<file path="config.mk">
export PLATFORM = asap7
export DESIGN_NAME = water_pump_ctrl
export DESIGN_NICKNAME = d
export VERILOG_FILES = /design/src/rtl/water_pump_ctrl.sv
export SDC_FILE = /design/constraint.sdc
export NUM_CORES = 1
export LEC_CHECK = 0
export BUFFER_PORTS_ARGS = -buffer_cell BUFx2_ASAP7_75t_R
export CAP_MARGIN = 20
export CELL_PAD_IN_SITES_DETAIL_PLACEMENT = 1
export CELL_PAD_IN_SITES_GLOBAL_PLACEMENT = 1
export CORE_MARGIN = 2.5
export CORE_UTILIZATION = 45
export CORNER = WC
export CTS_CLUSTER_SIZE = 25
export DETAILED_ROUTE_END_ITERATION = 8
export PLACE_DENSITY_LB_ADDON = 0.1
export REMOVE_ABC_BUFFERS = 1
export SYNTH_ARGS = -nofsm -noshare
export SYNTH_HDL_FRONTEND = slang
export SYNTH_SLANG_ARGS = --single-unit
</file>
<file path="constraint.sdc">
# times in ps, capacitances in fF
create_clock -name clk_2 -period 759 [get_ports clk_2]
set_input_delay 113.85 -clock clk_2 [delete_from_list [all_inputs] [get_ports clk_2]]
set_output_delay 113.85 -clock clk_2 [all_outputs]
set_load 2 [all_outputs]
</file>
<file path="src/rtl/water_pump_ctrl.sv">
// Tank pump controller: synchronises and debounces the 2-bit level sensor, runs the
// fill FSM with hysteresis, latches sensor/timeout faults until acked, drives the status letter.
module water_pump_ctrl #(
  parameter int DEBOUNCE = 4,
  parameter int MAX_FILL = 16
) (
  input  logic       clk_2,
  input  logic       reset_n,
  input  logic [1:0] sensor,
  input  logic       ack,
  output logic [7:0] seg,
  output logic       pump,
  output logic       alarm,
  output logic [1:0] state_o,
  output logic [7:0] fill_count
);
  typedef enum logic [1:0] {IDLE = 2'd0, FILL = 2'd1, FAULT = 2'd2} state_t;

  localparam logic [1:0] LVL_HIGH = 2'b00;
  localparam logic [1:0] LVL_NORM = 2'b01;
  localparam logic [1:0] LVL_LOW  = 2'b10;
  localparam logic [1:0] LVL_DEF  = 2'b11;
  localparam logic [3:0] DB_N     = 4'(DEBOUNCE);
  localparam logic [7:0] TMO_LAST = 8'(MAX_FILL - 1);

  logic [1:0] sync1, samp, level, cand;
  logic [1:0] level_nxt, cand_nxt;
  logic [3:0] db_cnt, cnt_nxt, cnt_inc;
  state_t     state, state_nxt;
  logic [7:0] timer, timer_nxt, fc_nxt;
  logic       tmo, tmo_nxt;
  logic [7:0] seg_nxt;
  logic       pump_nxt, alarm_nxt;

  // Debounce: a first differing sample counts as 1, so DEBOUNCE=1 accepts immediately.
  always_comb begin
    level_nxt = level;
    cand_nxt  = cand;
    cnt_nxt   = db_cnt;
    cnt_inc   = (samp != cand) ? 4'd1 : db_cnt + 4'd1;
    if (samp == level) begin
      cnt_nxt = '0;
    end else begin
      cand_nxt = samp;
      if (cnt_inc == DB_N) begin
        level_nxt = samp;
        cnt_nxt   = '0;
      end else begin
        cnt_nxt = cnt_inc;
      end
    end
  end

  always_comb begin
    state_nxt = state;
    timer_nxt = timer;
    tmo_nxt   = tmo;
    fc_nxt    = fill_count;
    case (state)
      IDLE: begin
        if (level == LVL_DEF) begin
          state_nxt = FAULT;
          tmo_nxt   = 1'b0;
        end else if (level == LVL_LOW) begin
          state_nxt = FILL;
          timer_nxt = '0;
        end
      end
      FILL: begin
        // High level outranks the timeout so a fill finishing on the last cycle counts.
        if (level == LVL_DEF) begin
          state_nxt = FAULT;
          tmo_nxt   = 1'b0;
        end else if (level == LVL_HIGH) begin
          state_nxt = IDLE;
          fc_nxt    = (fill_count == 8'hff) ? fill_count : fill_count + 8'd1;
        end else if (timer == TMO_LAST) begin
          state_nxt = FAULT;
          tmo_nxt   = 1'b1;
        end else begin
          timer_nxt = timer + 8'd1;
        end
      end
      FAULT: begin
        if (ack && level != LVL_DEF) begin
          state_nxt = IDLE;
          tmo_nxt   = 1'b0;
        end
      end
      default: state_nxt = IDLE;
    endcase
  end

  // Outputs are registered from next-state values so they move with the state/level registers.
  always_comb begin
    pump_nxt  = (state_nxt == FILL);
    alarm_nxt = (state_nxt == FAULT);
    seg_nxt   = 8'h54;
    if (state_nxt == FAULT) begin
      seg_nxt = tmo_nxt ? 8'h78 : 8'h5e;
    end else begin
      case (level_nxt)
        LVL_HIGH: seg_nxt = 8'h5f;
        LVL_NORM: seg_nxt = 8'h54;
        LVL_LOW:  seg_nxt = 8'h7c;
        default:  seg_nxt = 8'h5e;
      endcase
    end
  end

  always_ff @(posedge clk_2 or negedge reset_n) begin
    if (!reset_n) begin
      sync1      <= LVL_NORM;
      samp       <= LVL_NORM;
      level      <= LVL_NORM;
      cand       <= LVL_NORM;
      db_cnt     <= '0;
      state      <= IDLE;
      timer      <= '0;
      tmo        <= 1'b0;
      fill_count <= '0;
      pump       <= 1'b0;
      alarm      <= 1'b0;
      seg        <= 8'h54;
    end else begin
      sync1      <= sensor;
      samp       <= sync1;
      level      <= level_nxt;
      cand       <= cand_nxt;
      db_cnt     <= cnt_nxt;
      state      <= state_nxt;
      timer      <= timer_nxt;
      tmo        <= tmo_nxt;
      fill_count <= fc_nxt;
      pump       <= pump_nxt;
      alarm      <= alarm_nxt;
      seg        <= seg_nxt;
    end
  end

  assign state_o = state;

endmodule

</file>
==> results of run 1 <==
==> flip-flops by register name (all words and copies together) (netlist names) <==
register	count
db_cnt	4
sync1	2
level	2
timer	8
samp	2
cand	2
state_o	1
tmo	1
pump	1
seg	5
fill_count	8
==> final cells by class <==
cell class	count	share of cell area [%]
tie	39	5.42
inverter	33	4.81
sequential	36	43.3
timing repair buffer	21	4.86
clock buffer	7	2.27
multi-input combinational	104	34.3
tap	54	5.00
==> cells in the final DEF, fill, tap and decap left out <==
master | netlist | routed
AND3x1 | 17 | 17
TIELOx1 | 1 | 1
INVx1 | 31 | 31
AND5x1 | 1 | 1
NAND2x1 | 5 | 5
XNOR2x2 | 11 | 11
AND4x1 | 4 | 4
XOR2x2 | 2 | 2
BUFx8 | 0 | 2
AOI21x1 | 5 | 5
INVx5 | 1 | 1
NOR2x2 | 1 | 1
OR5x1 | 2 | 2
AND2x4 | 1 | 1
NOR2x1 | 9 | 9
AO21x1 | 15 | 15
OR3x1 | 6 | 6
AO32x1 | 1 | 1
BUFx2 | 6 | 26
OAI21x1 | 4 | 4
INVx2 | 1 | 1
OA211x2 | 1 | 1
DFFASRHQNx1 | 36 | 36
OR2x2 | 5 | 5
TIEHIx1 | 1 | 38
OA21x2 | 6 | 6
AO21x2 | 1 | 1
AND2x2 | 2 | 2
OR4x1 | 5 | 5
==> logic make-up (layout without fill, tap and decap cells) <==
logic type	after synthesis	in the layout
xor gates and xnor gates	13	13
buffers and inverters	42	61
DFF	36	36
other	2	39
and+or+nand+nor	58	58
AOI/OAI and AO/OA	33	33
==> worst reg2reg max path, stage by stage (launching register included) <==
cell and delay (ps):
DFFASRHQNx1 121, OR4x1 83, OR5x1 97, AND2x4 48, NOR2x2 32, INVx5 23, OA21x2 34, NOR2x1 17
OR2x2 30
==> power groups by stage <==
stage          registers (mW)  clock network (mW)  logic [mW]
2_1_floorplan          0.0626                   0      0.0689
3_3_place_gp           0.0641                   0      0.0827
3_5_place_dp           0.0647                   0      0.0847
4_1_cts                0.0636              0.0257      0.0850
5_1_grt                0.0647              0.0271      0.0890
6_report               0.0635              0.0252      0.0843
==> per-stage QoR <==
stage,utilization (%),cell area [µm²]
finish,56.3,31.5
global route,56.3,31.5
CTS,56.3,31.5
detailed placement,55.1,30.8
global placement,55.1,30.8
floorplan,-,27.7
==> worst min path at each step <==
stage                     startpoint       end  slack (ps)  cells past startpoint
after global routing       sensor[1]  sync1[1]          26                      1
after global placement      sync1[1]   samp[1]          68                      1
after detailed placement    sync1[1]   samp[1]          69                      1
after CTS                  sensor[1]  sync1[1]          31                      1
final                      sensor[1]  sync1[1]          34                      1
after floorplan             sync1[0]   samp[0]          67                      1
==> routing by layer <==
metal  vias to the layer above  GRT usage, %  wire length (µm)
M7                           -             0                 0
M4                          13          2.48                59
M1                         665             -                 -
M2                         967          8.21               195
M5                           0          1.07                 9
M6                           0             0                 0
M3                          88          7.38               240
==> impl_results.md, run 1 <==
* # IOs at 25
* Cell Chain, Critical Path: OR4x1 -> OR5x1 -> AND2x4 -> NOR2x2 -> INVx5 -> OA21x2 -> NOR2x1 -> OR2x2
* FP Rows at 27
* Final WL at 505 µm
* Area delta synth->final at 17.1%
* Main combinational cell family by area after synthesis: simple AND/OR/NAND/NOR gates
* Simple-Gate Fraction of Synth Area at 20.1%
* Non-filler cells, final at 294
* Die Span Y at 12.7 µm
* CTS tree: built
* Overall Power at 0.173 mW
* FF-to-FF End: timer[4]
* H-Tree Depth at 2
* Max cap viols at 0
* CP arrival at 560 ps
* Latest clock arrival within the worst-skew pair at 76 ps
* Core area at 55.9 µm²
* WS Path Type: flip-flop to flip-flop
* Largest cells by area after synthesis: DFFASRHQNx1 (51%), XNOR2x2 (6.6%), AND3x1 (5.5%)
* Count of state elements after synthesis at 36
* Worst Setup End Kind: flip-flop
* Hold_ws at 34.0 ps
* Adder-Cell Fraction of Synth Area at 0%
* First-pass GRT wire length at 823 µm
* CP endpoint: timer[4]
* Worst Setup SP: timer[0]
* Register Area at 13.6 µm²
* Avg Inst Size Synth at 0.146 µm²
* Synth cell types at 30
* Critical path's slowest cell: DFFASRHQNx1
* Clk sinks at 36
* Drt pass-1 iters at 2
* Ant. Diodes at 0
* YS warnings at 1
* Largest stage delay on the critical path at 121 ps
* Maximum clock path buffer count at 2
* FF-to-FF Start: timer[0]
* Crit path max fanout at 6
* Count of final hold-check violations at 0
* Fin. max-slew vios at 0
* Clock skew at 8.01 ps
* CTS clk-pin slew, worst paths at 46 ps
* Nets at 245
* Via count of the first global-routing pass at 1,669
* CTS hold repair buffers at 0
* 1st-iter DRT viols at 47
* Sequential power share at 36.7%
* Vias at 1,733
* Post-Syn Instances at 184
* Pwr/cell area at 5490 mW/mm²
* Post-cts resize count at 0
* Routed len/inst at 1.72 µm
* Detail Route Antenna Nets at 0
* Minimum clock period at 506 ps
* Worst rel slew slack at 22.1%
* Multi-input gate area at 10.8 µm²
* Post-synthesis sequential area ratio at 50.7%
* Initial Utilization at 48.1%
* Peak VDD IR at 1.09 mV
* GRT Util Overall at 3.91%
* Setup_tns at 0 ps
* Die ar. at 162 µm²
* Cell taking the most area after synthesis: DFFASRHQNx1
* Crit path max-delay family: simple AND/OR/NAND/NOR gates
* Period utilisation layout at 66.7%
* Final worst slack at 253 ps
* DR DRC count at 0
* XOR/XNOR Fraction of Synth Area at 7.75%
* LEAKAGE at 285 nW
* Final setup violation count at 0
* Internal power at 0.105 mW
* Ys async rst share at 100%
* Share of cells above drive strength 1 at 25.0%
* CTS buffer count at 5
* F_max at 1980 MHz
* CP bufs+invs at 1
* Compound-gate portion of the synthesized area at 12.3%
* GRT overflow at 0
* Mapped Area at 26.9 µm²
* Req. time, crit path at 813 ps
* Root Buffer: BUFx2
* Largest net degree at the start of global routing at 37
* Postcts setup bufs at 0
* Most frequently used flop master after synthesis: DFFASRHQNx1
* Status: finished, final reports clean
* Port bufs at 21
* CP Launch Type: flip-flop
* Top cell type's share of synthesized area at 50.7%
* Leading cell types by count after synthesis: DFFASRHQNx1 (36), INVx1 (31), AND3x1 (17)
* Worst hold path class: input port to flip-flop
* R2r setup slk at 253 ps
* Fill cells at 400
* Combinational cell fraction of total power at 48.7%
* Post-DP HPWL at 403 µm
* Switching Share at 39.3%
* Via-to-Cell Ratio at 5.89
* R2R cell count at 8
* Width of the die at 12.7 µm
* Clock power frac at 14.5%
* Routability congestion estimate from global placement at 0.582
* Net load switching power at 0.0680 mW
* Top-count cell post-synth: DFFASRHQNx1
* Tightest Pin Transition at 249 ps
* Pre-CTS setup slack at 260 ps
* Placed insts at 287
* RSZ-0062 raised after global routing: false
* Levels on crit path at 8
Note: power is estimated with default switching activity, not from simulation.
==> run 2, diff against run 1 <==
--- a/config.mk
+++ b/config.mk
@@ -5,6 +5,7 @@
 export SDC_FILE = /design/constraint.sdc
 export NUM_CORES = 1
 export LEC_CHECK = 0
+export ABC_AREA = 1
 export BUFFER_PORTS_ARGS = -buffer_cell BUFx2_ASAP7_75t_R
 export CAP_MARGIN = 20
 export CELL_PAD_IN_SITES_DETAIL_PLACEMENT = 1
==> constraint.sdc (replaced) <==
# times in ps, capacitances in fF
create_clock -name clk_2 -period 500 [get_ports clk_2]
set_input_delay 75 -clock clk_2 [delete_from_list [all_inputs] [get_ports clk_2]]
set_output_delay 75 -clock clk_2 [all_outputs]
set_load 2 [all_outputs]
==> run 2 against run 1 <==
Effect of this change: core utilization increased by 1.0 points; final cell count is 8.8% higher; setup slack worse by 210 ps; count of clock-buffer cells in the layout stayed put.
==> impl_results.md, run 2 <==
* Mapped Area at 28.9 µm²
* Switching Share at 41.1%
* CTS tree: built
* Worst hold path class: input port to flip-flop
* Root Buffer: BUFx2
* Clk sinks at 36
* Final Core Density at 57.3%
* Drt pass-1 iters at 2
* WL M4 at 29 µm
* Most frequently used flop master after synthesis: DFFASRHQNx1
* DR DRC count at 0
* Ys async rst share at 100%
* Final WL at 474 µm
* Net load switching power at 0.0898 mW
* Cell Chain, Critical Path: INVx2 -> NAND2x1 -> NOR2x1 -> NAND2x2 -> NOR2x2 -> NAND2x2 -> NOR2x1 -> NOR2x1 -> BUFx6f -> AND2x2 -> AOI21x1
* FP Rows at 28
* Post-cts resize count at 0
* Core area at 60.0 µm²
* YS warnings at 1
* Post-synthesis sequential area ratio at 47.2%
* H-Tree Depth at 2
* Routability congestion estimate from global placement at 0.536
* Detail Route Antenna Nets at 0
* Crit path max-delay family: simple AND/OR/NAND/NOR gates
* Placed insts at 309
* Avg Inst Size Synth at 0.146 µm²
* Top cell by count, worst path: NOR2x1
* WS Path Type: flip-flop to flip-flop
* Hold_ws at 14.4 ps
* Via count of the first global-routing pass at 1,705
* Fin. max-slew vios at 0
* Vias at 1,694
* Nets at 268
* CP bufs+invs at 2
* CP arrival at 516 ps
* Largest net degree at the start of global routing at 28
* DRT M2 WL at 198 µm
* Minimum clock period at 459 ps
* Top cell type's share of synthesized area at 47.2%
* Synth cell types at 30
* Maximum clock path buffer count at 2
* Latest clock arrival within the worst-skew pair at 79 ps
* Regs by FF count: fill_count (8), timer (8), seg (5)
* Status: finished, final reports clean
* Leading cell types by count after synthesis: DFFASRHQNx1 (36), INVx1 (33), NAND2x1 (17)
* Non-filler cells, final at 320
* F_max at 2180 MHz
* Period utilisation layout at 91.8%
* Internal power at 0.128 mW
* Worst Setup End Kind: flip-flop
* Most frequent cells in the layout: TIEHIx1 (38), DFFASRHQNx1 (36), INVx1 (33), BUFx2 (33), NAND2x1 (17)
* Share of cells above drive strength 1 at 30.7%
* 1st-iter DRT viols at 13
* Cell taking the most area after synthesis: DFFASRHQNx1
* CTS buffer count at 5
* Peak VDD IR at 1.33 mV
* RSZ-0062 raised after global routing: false
* Initial Utilization at 48.2%
* LEAKAGE at 360 nW
* Combinational cell fraction of total power at 43.6%
* Die ar. at 169 µm²
* CP Launch Type: flip-flop
* Clock power frac at 17.8%
* Setup_tns at 0 ps
* Largest cells by area after synthesis: DFFASRHQNx1 (47%), OAI21x1 (5.6%), NAND2x1 (5.1%)
* Ant. Diodes at 0
* Largest stage delay on the critical path at 115 ps
* Width of the die at 13.0 µm
* Tightest Pin Transition at 199 ps
* Die Span Y at 13.0 µm
* Via-to-Cell Ratio at 5.29
* Worst rel slew slack at 37.9%
* Count of state elements after synthesis at 36
* Req. time, crit path at 557 ps
* Fill cells at 447
* Critical path's slowest cell: DFFASRHQNx1
* Crit path max fanout at 9
* Sequential power share at 38.6%
* Clock skew at 8.80 ps
* GRT Util Overall at 3.67%
* Wire length on M3 at 229 µm
* Top-count cell post-synth: DFFASRHQNx1
* First-pass GRT wire length at 795 µm
* CTS clk-pin slew, worst paths at 53 ps
* Post-DP HPWL at 388 µm
* Count of final hold-check violations at 0
* Most common cell after layout, fill and taps aside: TIEHIx1
* Post-Syn Instances at 198
* Routed len/inst at 1.48 µm
* # IOs at 25
* Port bufs at 21
* Area delta synth->final at 19.0%
* Pwr/cell area at 6350 mW/mm²
* Max cap viols at 0
* Final setup violation count at 0
* GRT overflow at 0
[run 2: routing by layer]
layer / vias up / part of all wire, % / global-route usage, %
M1: 686 / - / -
M2: 939 / 42 / 8.18
M3: 51 / 48 / 6.99
M4: 18 / 6.1 / 1.48
M5: 0 / 3.6 / 1.26
M6: 0 / 0 / 0
M7: - / 0 / 0
[run 2: power groups by stage]
| stage | registers, mW | logic [mW] | clock network, mW |
|---|---|---|---|
| floorplan | 0.0857 | 0.0760 | 0 |
| global placement | 0.0865 | 0.0938 | 0 |
| detailed placement | 0.0868 | 0.0945 | 0 |
| CTS | 0.0851 | 0.0951 | 0.0397 |
| global route | 0.0854 | 0.101 | 0.0419 |
| finish | 0.0843 | 0.0953 | 0.0389 |
[run 2: worst paths after layout]
check                                     end  cells after the start  slack, ps     startpoint
min in group asynchronous            timer[6]                      1         20        reset_n
worst min register to register        samp[1]                      1         69       sync1[1]
worst min-delay path                 sync1[0]                      2         14      sensor[0]
worst max-delay path            fill_count[3]                     11         41  fill_count[2]
worst max register to register  fill_count[3]                     11         41  fill_count[2]
max in group asynchronous              seg[3]                      2        335        reset_n
[run 2: final cells by class]
cell class,count,area [µm²],area share [%]
sequential,36,13.6,39.7
clock buffer,7,0.642,1.86
inverter,41,1.95,5.68
clock inverter,1,0.0729,0.212
multi-input combinational,112,12.6,36.7
tie,39,1.71,4.96
tap,56,1.63,4.75
timing repair buffer,28,2.11,6.14
[run 2: kinds of logic after synthesis]
| kind of cell | count (synthesis) | synth area share (%) |
|---|---|---|
| flops | 36 | 47.2 |
| other cells | 2 | 0.302 |
| compound gates | 37 | 14.0 |
| buf+inv | 48 | 8.82 |
| simple gates | 64 | 23.6 |
| xor+xnor | 11 | 6.15 |
[run 2: metrics by stage]
stage / worst slack, ps / total power [mW] / area, µm²
after floorplan: 16.8 / 0.162 / 29.9
after global placement: 38.3 / 0.180 / 33.5
after detailed placement: 24.3 / 0.181 / 33.5
after CTS: 22.3 / 0.220 / 34.3
after global routing: 14.9 / 0.229 / 34.4
final: 41.0 / 0.219 / 34.4
[run 2: repair_timing]
item / 4_1_cts / 5_1_grt
setup endpoints to repair: 0 / 1
hold buffers: 2 / 0
setup buffers: 0 / 1
hold endpoints to repair: 2 / 0
==> run 3, diff against run 2 <==
==> config.mk (replaced) <==
export PLATFORM = asap7
export DESIGN_NAME = water_pump_ctrl
export DESIGN_NICKNAME = d
export VERILOG_FILES = /design/src/rtl/water_pump_ctrl.sv
export SDC_FILE = /design/constraint.sdc
export NUM_CORES = 1
export LEC_CHECK = 0
export ABC_AREA = 1
export BUFFER_PORTS_ARGS = -buffer_cell BUFx4_ASAP7_75t_R
export CAP_MARGIN = 20
export CORE_MARGIN = 2.5
export CORE_UTILIZATION = 45
export CORNER = WC
export CTS_CLUSTER_SIZE = 25
export DETAILED_ROUTE_END_ITERATION = 8
export PLACE_DENSITY = 0.66
export REMOVE_ABC_BUFFERS = 1
export SYNTH_ARGS = -nofsm -noshare
export SYNTH_HDL_FRONTEND = slang
export SYNTH_SLANG_ARGS = --single-unit
==> run 3 against run 2 <==
Effect of this change: first-iteration DRC count up 130%; non-clock buffer count down 1; die area unchanged; final cell count down 0.31%; highest routed layer unchanged; power up 0.44%; largest cell class unchanged.
==> impl_results.md, run 3 (synthesized netlist as in run 2, its figures left out) <==
* Status: finished, final reports clean
* Port bufs at 21
* CTS tree: built
* Final worst slack at 28.6 ps
* Share of cells above drive strength 1 at 30.4%
* Nets at 267
* Die Span Y at 13.0 µm
* Pwr/cell area at 6290 mW/mm²
* Maximum clock path buffer count at 2
* 1st-iter DRT viols at 30
* Root Buffer: BUFx2
* F_max at 2120 MHz
* Die ar. at 169 µm²
* Req. time, crit path at 553 ps
* H-Tree Depth at 2
* RSZ-0062 raised after global routing: false
* Initial Utilization at 48.2%
* Core area at 60.0 µm²
* GRT Util Overall at 3.49%
* Width of the die at 13.0 µm
* Drt pass-1 iters at 2
* CTS buffer count at 5
* CP Launch Type: flip-flop
* Largest net degree at the start of global routing at 37
* GRT overflow at 0
* Vias at 1,649
* Setup_tns at 0 ps
* Worst rel slew slack at 58.9%
* Final setup violation count at 0
* Clk sinks at 36
* Ant. Diodes at 0
* First-pass GRT wire length at 765 µm
* Max cap viols at 0
* # IOs at 25
* Routability congestion estimate from global placement at 0.552
* CTS clk-pin slew, worst paths at 49 ps
* Via count of the first global-routing pass at 1,576
* Worst Setup End Kind: flip-flop
* Worst hold path class: input port to asynchronous set/reset pin
* LEAKAGE at 386 nW
* WS Path Type: flip-flop to flip-flop
* DR DRC count at 0
* Pre-CTS setup slack at 24.6 ps
* Crit path max fanout at 8
* Routed len/inst at 1.37 µm
* Via-to-Cell Ratio at 5.17
* Period utilisation layout at 94.3%
* Most frequent cells in the layout: TIEHIx1 (38), DFFASRHQNx1 (36), INVx1 (33)
* Latest clock arrival within the worst-skew pair at 76 ps
* Post-DP HPWL at 341 µm
* Area delta synth->final at 20.7%
* Peak VDD IR at 1.38 mV
* Most common cell after layout, fill and taps aside: TIEHIx1
* Tightest Pin Transition at 132 ps
* Regs by FF count: fill_count (8), timer (8), seg (5)
* Count of final hold-check violations at 0
* Clock skew at 7.60 ps
* CP arrival at 525 ps
* Fin. max-slew vios at 0
* Minimum clock period at 471 ps
* FP Rows at 28
* Detail Route Antenna Nets at 0
* Final WL at 436 µm
-- run 3: cell count changes in the layout (fill, tap and decap cells not counted), sizes merged --
cell	delta
INV	-1
-- run 3: worst paths after layout --
kind / start / endpoint / slack, ps / cells past startpoint
max in group asynchronous: reset_n / sync1[0] / 405 / 1
min in group clk_2: sensor[0] / sync1[0] / 31 / 2
min reg2reg: sync1[0] / samp[0] / 67 / 1
max reg2reg: fill_count[0] / fill_count[3] / 29 / 11
min: reset_n / timer[5] / 14 / 1
max: fill_count[0] / fill_count[3] / 29 / 11
-- run 3: per-stage QoR --
| step | std cells | instance area [µm²] | total power [mW] | util [%] | hold slack, ps |
|---|---|---|---|---|---|
| 4_1_cts | 315 | 34.6 | 0.220 | 57.7 | 3.05 |
| 2_1_floorplan | 228 | 29.9 | 0.162 | - | 32.2 |
| 3_5_place_dp | 307 | 33.9 | 0.183 | 56.6 | 68.3 |
| 3_3_place_gp | 307 | 33.9 | 0.183 | 56.6 | 67.3 |
| 6_report | 319 | 34.9 | 0.220 | 58.2 | 14.1 |
| 5_1_grt | 319 | 34.9 | 0.230 | 58.2 | 11.8 |
-- run 3: power by group --
| part | total, mW | leakage (nW) | switching, mW | internal, mW |
|---|---|---|---|---|
| Sequential | 0.0845 | 77.5 | 0.0135 | 0.0710 |
| Clock | 0.0367 | 9.90 | 0.0204 | 0.0162 |
| Combinational | 0.0983 | 299 | 0.0528 | 0.0452 |
| Total | 0.220 | 386 | 0.0867 | 0.132 |
-- run 3: per-layer routing --
metal | track usage [%] | wire, µm | share of wire (%) | up-vias
M3 | 5.91 | 194 | 44 | 50
M2 | 8.36 | 188 | 43 | 903
M4 | 1.84 | 45 | 10 | 12
M6 | 0 | 0 | 0 | 0
M1 | - | - | - | 684
M5 | 1.04 | 7 | 1.6 | 0
M7 | 0 | 0 | 0 | -
-- run 3: area by class of cell --
class,count,area (µm²)
tie cells,39,1.71
multi-input cells,112,12.6
clock buffers,8,0.685
inverters,41,1.95
repair buffers,27,2.65
fillers,350,25.1
well taps,56,1.63
flip-flops and latches,36,13.6
-- run 3: timing repair --
action                                 4_1_cts  5_1_grt
hold buffers                                 0        2
setup endpoints to repair                    0        2
endpoints found under the hold margin        0        2
setup buffers                                0        2
resized for setup                            0        0
-- run 3: critical path, cell delays in order, from the launching register on --
cell         delay [ps]
DFFASRHQNx1         111
NOR2x1               32
NAND2x1              24
NOR2x1               36
NAND2x2              25
NOR2x2               28
NAND2x2              21
NOR2x1               28
NOR2x1               43
BUFx6f               46
AND2x2               34
AOI21x1              17
